[src/rtl/serial_pkg.sv]
// Shared types and helpers for the serial receive path.
package serial_pkg;

  typedef enum logic [2:0] {
    IDLE, START, DATA, PARITY, STOP, BREAK
  } rx_state_t;

  localparam logic LINE_IDLE = 1'b1;

  function automatic int calc_div(input int clk_hz, input int baud, input int os);
    return clk_hz / (baud * os);
  endfunction

endpackage

[src/rtl/serial_sync_fifo.sv]
// Synchronous show-ahead FIFO; occupancy count drives full/empty.
module serial_sync_fifo #(
  parameter int W     = 8,
  parameter int DEPTH = 16
) (
  input  logic                       clk,
  input  logic                       reset,
  input  logic                       push_i,
  input  logic [W-1:0]               wdata_i,
  input  logic                       pop_i,
  output logic [W-1:0]               rdata_o,
  output logic                       valid_o,
  output logic                       full_o,
  output logic [$clog2(DEPTH+1)-1:0] count_o
);
  localparam int AW = $clog2(DEPTH);
  localparam int CW = $clog2(DEPTH+1);

  logic [W-1:0]  mem_q [DEPTH];
  logic [AW-1:0] wr_q, rd_q;
  logic [CW-1:0] cnt_q;
  logic          empty, do_push, do_pop;

  assign empty   = (cnt_q == '0);
  assign full_o  = (cnt_q == CW'(DEPTH));
  assign do_pop  = pop_i && !empty;
  // A pop in the same cycle frees the slot, so a push into a full FIFO is kept.
  assign do_push = push_i && (!full_o || do_pop);

  always_ff @(posedge clk) begin
    if (reset) begin
      wr_q  <= '0;
      rd_q  <= '0;
      cnt_q <= '0;
    end else begin
      if (do_push) wr_q <= wr_q + AW'(1);
      if (do_pop)  rd_q <= rd_q + AW'(1);
      cnt_q <= cnt_q + CW'(do_push) - CW'(do_pop);
    end
  end

  always_ff @(posedge clk) begin
    if (do_push) mem_q[wr_q] <= wdata_i;
  end

  assign rdata_o = empty ? '0 : mem_q[rd_q];
  assign valid_o = !empty;
  assign count_o = cnt_q;

endmodule

[src/rtl/serial_rx_fifo.sv]
// UART receiver with start/stop validation feeding a show-ahead FIFO stream.
// Optional parity checking is built when SERIAL_RX_PARITY_EN is defined.
module serial_rx_fifo
  import serial_pkg::*;
#(
  parameter int CLK_HZ     = 24000000,
  parameter int BAUD       = 115200,
  parameter int OVERSAMPLE = 16,
  parameter int DATA_BITS  = 8,
  parameter int STOP_BITS  = 1,
  parameter int FIFO_DEPTH = 16
`ifdef SERIAL_RX_PARITY_EN
  , parameter bit ODD_PARITY = 1'b0
`endif
) (
  input  logic                            clk,
  input  logic                            reset,
  input  logic                            rx,
  output logic [DATA_BITS-1:0]            data_out,
  output logic                            valid,
  input  logic                            ready,
  output logic [$clog2(FIFO_DEPTH+1)-1:0] fifo_count,
  output logic                            frame_err,
  output logic                            overrun_err,
  output logic                            parity_err
);
  localparam int DIV = calc_div(CLK_HZ, BAUD, OVERSAMPLE);
  localparam int DCW = (DIV > 1) ? $clog2(DIV) : 1;
  localparam int TW  = $clog2(OVERSAMPLE);
  localparam int BW  = $clog2(DATA_BITS+1);

  rx_state_t            state_q, state_d;
  logic                 rx_s1_q, rx_s2_q, rx_prev_q;
  logic [DCW-1:0]       div_q, div_d;
  logic [TW-1:0]        tick_q, tick_d;
  logic [BW-1:0]        bit_q, bit_d;
  logic [DATA_BITS-1:0] shift_q, shift_d;
  logic                 par_bad_q, par_bad_d;
  logic                 frame_err_q, frame_err_d;
  logic                 parity_err_q, parity_err_d;
  logic                 overrun_err_q, overrun_err_d;
  logic                 fall, tick, mid, push, fifo_full;

  assign fall = (state_q == IDLE) && rx_prev_q && !rx_s2_q;
  assign tick = (div_q == DCW'(DIV-1));
  assign mid  = tick && (tick_q == TW'(OVERSAMPLE-1));

  // Divider restarts on the start edge so every frame is sampled mid-bit.
  assign div_d = (fall || tick) ? '0 : div_q + DCW'(1);

  always_comb begin
    state_d      = state_q;
    tick_d       = tick_q;
    bit_d        = bit_q;
    shift_d      = shift_q;
    par_bad_d    = par_bad_q;
    frame_err_d  = 1'b0;
    parity_err_d = 1'b0;
    push         = 1'b0;
    if (tick && (state_q == DATA || state_q == PARITY || state_q == STOP))
      tick_d = mid ? '0 : tick_q + TW'(1);
    case (state_q)
      IDLE: if (fall) begin
        state_d   = START;
        tick_d    = '0;
        bit_d     = '0;
        par_bad_d = 1'b0;
      end
      START: if (tick) begin
        if (tick_q == TW'(OVERSAMPLE/2-1)) begin
          tick_d  = '0;
          state_d = rx_s2_q ? IDLE : DATA;
        end else begin
          tick_d = tick_q + TW'(1);
        end
      end
      DATA: if (mid) begin
        shift_d = {rx_s2_q, shift_q[DATA_BITS-1:1]};
        if (bit_q == BW'(DATA_BITS-1)) begin
          bit_d = '0;
`ifdef SERIAL_RX_PARITY_EN
          state_d = PARITY;
`else
          state_d = STOP;
`endif
        end else begin
          bit_d = bit_q + BW'(1);
        end
      end
`ifdef SERIAL_RX_PARITY_EN
      PARITY: if (mid) begin
        par_bad_d = ^shift_q ^ rx_s2_q ^ ODD_PARITY;
        state_d   = STOP;
      end
`endif
      STOP: if (mid) begin
        if (rx_s2_q != LINE_IDLE) begin
          frame_err_d = 1'b1;
          state_d     = BREAK;
        end else if (bit_q == BW'(STOP_BITS-1)) begin
          state_d      = IDLE;
          parity_err_d = par_bad_q;
          push         = !par_bad_q;
        end else begin
          bit_d = bit_q + BW'(1);
        end
      end
      BREAK: if (rx_s2_q == LINE_IDLE) state_d = IDLE;
      default: state_d = IDLE;
    endcase
  end

  assign overrun_err_d = push && fifo_full && !(valid && ready);

  always_ff @(posedge clk) begin
    if (reset) begin
      state_q       <= IDLE;
      rx_s1_q       <= LINE_IDLE;
      rx_s2_q       <= LINE_IDLE;
      rx_prev_q     <= LINE_IDLE;
      div_q         <= '0;
      tick_q        <= '0;
      bit_q         <= '0;
      shift_q       <= '0;
      par_bad_q     <= 1'b0;
      frame_err_q   <= 1'b0;
      parity_err_q  <= 1'b0;
      overrun_err_q <= 1'b0;
    end else begin
      state_q       <= state_d;
      rx_s1_q       <= rx;
      rx_s2_q       <= rx_s1_q;
      rx_prev_q     <= rx_s2_q;
      div_q         <= div_d;
      tick_q        <= tick_d;
      bit_q         <= bit_d;
      shift_q       <= shift_d;
      par_bad_q     <= par_bad_d;
      frame_err_q   <= frame_err_d;
      parity_err_q  <= parity_err_d;
      overrun_err_q <= overrun_err_d;
    end
  end

  serial_sync_fifo #(.W(DATA_BITS), .DEPTH(FIFO_DEPTH)) u_fifo (
    .clk     (clk),
    .reset   (reset),
    .push_i  (push),
    .wdata_i (shift_q),
    .pop_i   (ready),
    .rdata_o (data_out),
    .valid_o (valid),
    .full_o  (fifo_full),
    .count_o (fifo_count)
  );

  assign frame_err   = frame_err_q;
  assign overrun_err = overrun_err_q;
  assign parity_err  = parity_err_q;

endmodule
[config.mk]
export PLATFORM = asap7
export DESIGN_NAME = serial_rx_fifo
export DESIGN_NICKNAME = d
export VERILOG_FILES = /design/src/rtl/serial_pkg.sv /design/src/rtl/serial_sync_fifo.sv /design/src/rtl/serial_rx_fifo.sv
export SDC_FILE = /design/constraint.sdc
export NUM_CORES = 1
export LEC_CHECK = 0
export CAP_MARGIN = 20
export CORE_MARGIN = 1.5
export CORE_UTILIZATION = 50
export CORNER = BC
export CTS_CLUSTER_SIZE = 40
export DETAILED_ROUTE_END_ITERATION = 6
export DONT_BUFFER_PORTS = 1
export PLACE_DENSITY_LB_ADDON = 0.25
export SLEW_MARGIN = 20
export SYNTH_ARGS = -nofsm -noshare
export SYNTH_HDL_FRONTEND = slang
export SYNTH_SLANG_ARGS = --single-unit
[constraint.sdc]
# times in ps, capacitances in fF
create_clock -name clk -period 490 [get_ports clk]
set_input_delay 73.5 -clock clk [delete_from_list [all_inputs] [get_ports clk]]
set_output_delay 73.5 -clock clk [all_outputs]
set_load 2 [all_outputs]
==> metrics.md, run 1 <==
| Metric | Value |
|---|---|
| Netlist area before placement | `131 µm²` |
| Global-route wire length before repair | `3.83 mm` |
| CP startpoint kind | `flip-flop` |
| Critical-path cell list | `BUFx3, OA211x2, OR3x1, AND3x1, OA21x2` |
| Kind of path behind the tightest hold check | `in -> reg` |
| Post-route M2 wirelength | `1.11 mm` |
| Number of global-route vias before repair | `7321` |
| Synthesized flop and latch total | `173` |
| Cell-internal power | `1.05 mW` |
| Slew at the pin closest to its max-slew limit | `189 ps` |
| Endpoint required time on the critical path | `417 ps` |
| Drt total wl | `2.47 mm` |
| Ant diodes | `0` |
| Setup repair bufs after CTS | `0` |
| Average detailed-routed wire length per instance | `2.27 µm` |
| Gates resized, CTS repair | `0` |
| Largest stage delay, worst path | `87 ps` |
| Total track usage | `8.12%` |
| Unrepaired setup endpoints after global routing | `false` |
| Combined buffer and inverter count along the critical path | `1` |
| Switch share | `28.9%` |
| Yosys synthesis warning count | `1` |
| M3 Wirelength | `1.14 mm` |
| Headroom to the max-slew limit | `41.0%` |
| Violation count after the first detailed-route iteration | `224` |
| Post-DR vias/cell | `7.69` |
| Max Buffers Root-to-Sink | `2` |
| Die Wd | `19.2 µm` |
| Setup total negative slack | `0 ps` |
| Finished Layout Cells | `1088` |
| NetSw | `0.425 mW` |
| Number of buffers added to fix hold violations after cts | `0` |
| Clock transition at the registers of the reported paths | `14 ps` |
| Y dimension of the die | `19.2 µm` |
| Starting density of the core | `50.9%` |
| IO buf count | `0` |
| Outcome | `finished, final reports clean` |
| Mean Syn Cell Area | `0.131 µm²` |
| Part of the power in combinational logic | `25.0%` |
| Final cycle utilization of the critical path | `79.7%` |
| Max Transition Viols Final | `0` |
| Fin util | `52.8%` |
| Synth cell types | `45` |
| Family with the most delay on the worst path | `flip-flops` |
| Commonest register cell after synthesis | `DFFHQNx1` |
| Syn Inst Count | `1000` |
| Length of the first detailed-routing pass in iterations | `3` |
| Clock tree from TritonCTS | `built` |
| Async set or reset register ratio after synthesis | `0%` |
| Master of the slowest instance on the critical path | `DFFHQNx3` |
| Synthesized netlist net count | `1005` |
| Boundary Pins | `21` |
| Final global-route overflow total | `0` |
| Power Dens Cells | `10900 nW/µm²` |
| Standard-cell row count | `59` |
| Number of buffers created by CTS | `17` |
| Largest net degree at the start of global routing | `51` |
| Detailed-route via count | `8362` |
| Total Nets Final | `962` |
| Wire length on M4 | `189 µm` |
| Final hold violation count | `0` |
| Area added between synthesis and finish | `3.72%` |
| Die area | `368 µm²` |
| VDD IR-drop max | `0.00536 V` |
| Fraction of layout instances using a drive strength above 1 | `34.9%` |
| Core Region | `257 µm²` |
| Critical path type | `reg -> out` |
| Arrival time of data at the critical path endpoint | `317 ps` |
| Share of power burned in the clock network | `35.4%` |
| Sequential share of power | `39.6%` |
| Part of the Yosys area used for sequential elements | `38.6%` |
| Highest net fanout along the worst path | `42` |
| Maximum achievable frequency | `2.56 GHz` |
| Root buffer cell | `BUFx4` |
| H-tree lvl count | `4` |
| Number of placed cells counting well taps | `1056` |
| Gpl congestion | `0.563` |
| Clock latency on the worst-skew pair | `64 ps` |
| Setup-failing EPs final | `0` |
| DP Wirelength | `1.64 mm` |
| Number of violations of the max-capacitance limit | `0` |
| Endpoint type of the worst setup path | `primary output` |
| DRC violations left | `0` |
| Leakage Power | `93.4 nW` |
| Worst clock skew on the final layout | `5.10 ps` |
| Smallest hold slack | `6.84 ps` |
| Sink Count | `173` |
| Final period demand of the worst path | `391 ps` |
| Number of antenna-violating nets in the routed design | `0` |
-- power groups by stage --
stage | clock network (mW) | logic [mW] | registers (mW)
floorplan | 0 | 0.360 | 0.586
global placement | 0 | 0.369 | 0.602
detailed placement | 0 | 0.368 | 0.602
CTS | 0.526 | 0.369 | 0.584
global route | 0.542 | 0.383 | 0.585
finish | 0.522 | 0.368 | 0.583
-- state kept, by name (all words and copies together) (netlist names), named ones only --
name,flops
bit_q,4
div_q,4
frame_err,1
overrun_err,1
rx_prev_q,1
rx_s1_q,1
rx_s2_q,1
shift_q,8
state_q,3
tick_q,4
u_fifo.count_o,5
u_fifo.mem_q,128
u_fifo.rd_q,4
u_fifo.wr_q,4
-- cell usage after synthesis (2+ instances only) --
| cell type | n | share of area [%] |
|---|---|---|
| AND2x2 | 137 | 9.2 |
| AND3x1 | 27 | 1.8 |
| AND4x1 | 3 | 0.23 |
| AND5x1 | 2 | 0.18 |
| AND5x2 | 9 | 2.0 |
| AO21x1 | 8 | 0.53 |
| AO22x1 | 2 | 0.20 |
| AO32x1 | 3 | 0.27 |
| AOI21x1 | 122 | 11 |
| BUFx12f | 3 | 0.60 |
| BUFx2 | 46 | 2.6 |
| BUFx3 | 5 | 0.33 |
| BUFx4 | 3 | 0.23 |
| BUFx5 | 4 | 0.36 |
| BUFx6f | 5 | 0.56 |
| DFFHQNx1 | 173 | 39 |
| INVx1 | 102 | 3.4 |
| NAND2x1 | 103 | 6.9 |
| NOR2x1 | 10 | 0.67 |
| NOR2x2 | 5 | 0.56 |
| NOR3x1 | 5 | 0.61 |
| OA211x2 | 78 | 7.0 |
| OA21x2 | 24 | 1.9 |
| OA31x2 | 4 | 0.67 |
| OAI21x1 | 10 | 0.89 |
| OR2x2 | 10 | 0.67 |
| OR3x1 | 43 | 2.9 |
| OR3x2 | 2 | 0.16 |
| OR4x1 | 8 | 0.62 |
| OR4x2 | 3 | 0.27 |
| OR5x1 | 6 | 0.53 |
| OR5x2 | 14 | 1.4 |
| XNOR2x2 | 7 | 0.86 |
| XOR2x2 | 3 | 0.37 |
-- worst reg2reg max path, delay by kind of cell (launching register included) --
kind / cells / stage delay, ps
xor gates and xnor gates: 1 / 20
DFF: 1 / 57
AOI/OAI and AO/OA: 1 / 16
and+or+nand+nor: 6 / 204
buffers and inverters: 1 / 11
adders and majority gates: 1 / 26
-- cell type report --
cell class | count | area, µm²
fill | 1283 | 122
multi-input combinational | 657 | 69.7
sequential | 173 | 50.5
clock buffer | 23 | 4.90
inverter | 102 | 4.46
tap | 118 | 3.44
clock inverter | 9 | 2.20
timing repair buffer | 5 | 0.496
tie | 1 | 0.0437
-- final timing paths --
kind / start / to / slack [ps] / depth (start not counted)
max: flip-flop / data_out[6] / 99 / 5
min: reset / bit_q[0] / 7 / 1
max reg2reg: u_fifo.count_o[2] / u_fifo.count_o[4] / 148 / 10
min reg2reg: rx_s1_q / rx_s2_q / 31 / 1
-- layer usage --
| layer | vias to the layer above | global-route usage (%) | part of all wire, % |
|---|---|---|---|
| M1 | 3303 | - | - |
| M2 | 4662 | 21.2 | 45 |
| M3 | 374 | 15.1 | 46 |
| M4 | 23 | 1.76 | 7.7 |
| M5 | 0 | 1.62 | 1.1 |
| M6 | 0 | 0 | 0 |
| M7 | - | 0 | 0 |
-- cells in the final DEF (no fill, tap or decap), types with 8 or more instances in the layout --
| master | n |
|---|---|
| AOI21x1 | 122 |
| OR3x1 | 43 |
| NOR2x1 | 10 |
| OAI21x1 | 10 |
| AND2x2 | 137 |
| OR5x2 | 14 |
| AND3x1 | 27 |
| INVx1 | 102 |
| OR4x1 | 8 |
| BUFx10 | 16 |
| AND5x2 | 9 |
| AO21x1 | 8 |
| NAND2x1 | 103 |
| OR2x2 | 10 |
| OA211x2 | 78 |
| DFFHQNx1 | 172 |
| OA21x2 | 24 |
-- logic make-up after synthesis --
group | Yosys count | share of synthesized area, %
simple gates | 391 | 29.1
buf+inv | 169 | 8.15
flops | 173 | 38.6
fa+ha+maj | 1 | 0.156
xor+xnor | 10 | 1.23
compound gates | 255 | 22.8
other cells | 1 | 0.0334
-- per-stage QoR --
| step | power [mW] | cell area (µm²) | setup WS [ps] |
|---|---|---|---|
| 2_1_floorplan | 0.946 | 131 | 200 |
| 3_3_place_gp | 0.971 | 129 | 142 |
| 3_5_place_dp | 0.971 | 129 | 138 |
| 4_1_cts | 1.48 | 136 | 100 |
| 5_1_grt | 1.51 | 136 | 88.4 |
| 6_report | 1.47 | 136 | 99.3 |
(Power assumes the default switching activity.)
==> run 2: changes to the inputs <==
clock period = 410 ps   (was 490 ps; I/O delays follow)
==> metrics.md, run 2 (same netlist as run 1, synthesis figures left out) <==
| Metric | Value |
|---|---|
| Multi-input logic area | `69.7 µm²` |
| Maximum achievable frequency | `2.75 GHz` |
| Fill count | `1333` |
| Most common cell after layout, fill and taps aside | `DFFHQNx1` |
| Core Region | `257 µm²` |
| Starting density of the core | `50.9%` |
| DRC violations left | `0` |
| Headroom to the max-slew limit | `42.5%` |
| Average detailed-routed wire length per instance | `2.27 µm` |
| Max Buffers Root-to-Sink | `2` |
| Largest net degree at the start of global routing | `46` |
| Ant diodes | `0` |
| IO buf count | `0` |
| Endpoint required time on the critical path | `349 ps` |
| Final cycle utilization of the critical path | `88.7%` |
| Number of violations of the max-capacitance limit | `0` |
| Clock latency on the worst-skew pair | `64 ps` |
| Violation count after the first detailed-route iteration | `214` |
| Critical-path cell list | `BUFx6f, OA211x2, OR3x1, AND3x1, OA21x2` |
| Gates resized, CTS repair | `0` |
| Die area | `368 µm²` |
| H-tree lvl count | `4` |
| Footprint of the flip-flops and latches | `50.5 µm²` |
| Detailed-route via count | `8274` |
| Top register by number of flip-flops | `u_fifo.mem_q` |
| Commonest cells after routing, fill and taps aside | `DFFHQNx1 (172), AND2x2 (137), AOI21x1 (122)` |
| CP startpoint kind | `flip-flop` |
| Power Dens Cells | `13100 nW/µm²` |
| Gpl congestion | `0.554` |
| Die Wd | `19.2 µm` |
| Number of global-route vias before repair | `7504` |
| Fraction of layout instances using a drive strength above 1 | `35.2%` |
| Leakage Power | `94.0 nW` |
| DP Wirelength | `1.64 mm` |
| Master of the slowest instance on the critical path | `DFFHQNx3` |
| VDD IR-drop max | `0.00465 V` |
| Setup-failing EPs final | `0` |
| Number of flip-flops under the largest register name | `128` |
| Final period demand of the worst path | `364 ps` |
| Kind of path behind the tightest hold check | `in -> reg` |
| Unrepaired setup endpoints after global routing | `false` |
| Drt total wl | `2.48 mm` |
| Global-route wire length before repair | `3.90 mm` |
| Y dimension of the die | `19.2 µm` |
| Number of placed cells counting well taps | `1058` |
| Max Transition Viols Final | `0` |
| Number of buffers created by CTS | `17` |
| Standard-cell row count | `59` |
| Endpoint type of the worst setup path | `primary output` |
| Sink Count | `173` |
| Number of antenna-violating nets in the routed design | `0` |
| Highest net fanout along the worst path | `45` |
| Root buffer cell | `BUFx4` |
| Arrival time of data at the critical path endpoint | `302 ps` |
| Setup total negative slack | `0 ps` |
| Boundary Pins | `21` |
| Length of the first detailed-routing pass in iterations | `4` |
| Outcome | `finished, final reports clean` |
| Area added between synthesis and finish | `3.41%` |
| Largest stage delay, worst path | `83 ps` |
| Critical path type | `reg -> out` |
| Slew at the pin closest to its max-slew limit | `184 ps` |
| Worst clock skew on the final layout | `4.61 ps` |
| Final hold violation count | `0` |
| Reg-to-reg slack, setup | `71 ps` |
| Final global-route overflow total | `0` |
| Total track usage | `8.25%` |
| Clock transition at the registers of the reported paths | `15 ps` |
| Post-DR vias/cell | `7.58` |
| Finished Layout Cells | `1092` |
| Clock tree from TritonCTS | `built` |
| Total Nets Final | `966` |
run 2: final cells by class:
class	count	area share (%)
inverters	102	3.30
repair buffers	9	0.647
well taps	118	2.54
clock inverters	10	1.10
tie cells	1	0.0323
multi-input cells	657	51.5
clock buffers	22	3.57
flip-flops and latches	173	37.3
run 2: routing by layer:
metal	share of wire (%)	routed length [µm]	up-vias	GRT usage (%)
M2	43	1060	4606	20.0
M5	1.1	28	0	1.50
M4	7.1	177	27	2.12
M3	49	1210	330	16.5
M7	0	0	-	0
M1	-	-	3311	-
M6	0	0	0	0
run 2: repair_timing:
item | CTS | global route
setup buffers | 0 | 0
hold endpoints to repair | 2 | 0
hold buffers | 2 | 0
run 2: per-stage QoR:
step	hold WS, ps	setup slack, ps	area [µm²]	power, mW	utilization, %
after global routing	2.21	42.0	135	1.81	52.6
final	4.54	46.2	135	1.77	52.6
after CTS	1.36	54.4	135	1.77	52.6
after detailed placement	32.6	74.2	129	1.16	50.1
after global placement	32.5	76.7	129	1.16	50.1
after floorplan	30.4	120	131	1.13	-
run 2: worst max-delay path: cells and delay by family, from the launching register on:
family	cells	cell delay, ps
flip-flops	1	83
AO/OA/AOI/OAI	2	56
buffers and inverters	1	40
AND/OR/NAND/NOR	2	34
run 2: final timing paths:
check                   from                 to  cells after the start
setup / recovery   flip-flop        data_out[3]                      5
hold / removal         reset        overrun_err                      2
setup reg to reg  state_q[0]  u_fifo.count_o[4]                     10
hold reg to reg      rx_s1_q            rx_s2_q                      1
run 2: power breakdown:
part	switching [mW]	internal (mW)	total [mW]
combinational	0.203	0.239	0.442
sequential	0.0332	0.664	0.697
clock	0.273	0.353	0.626
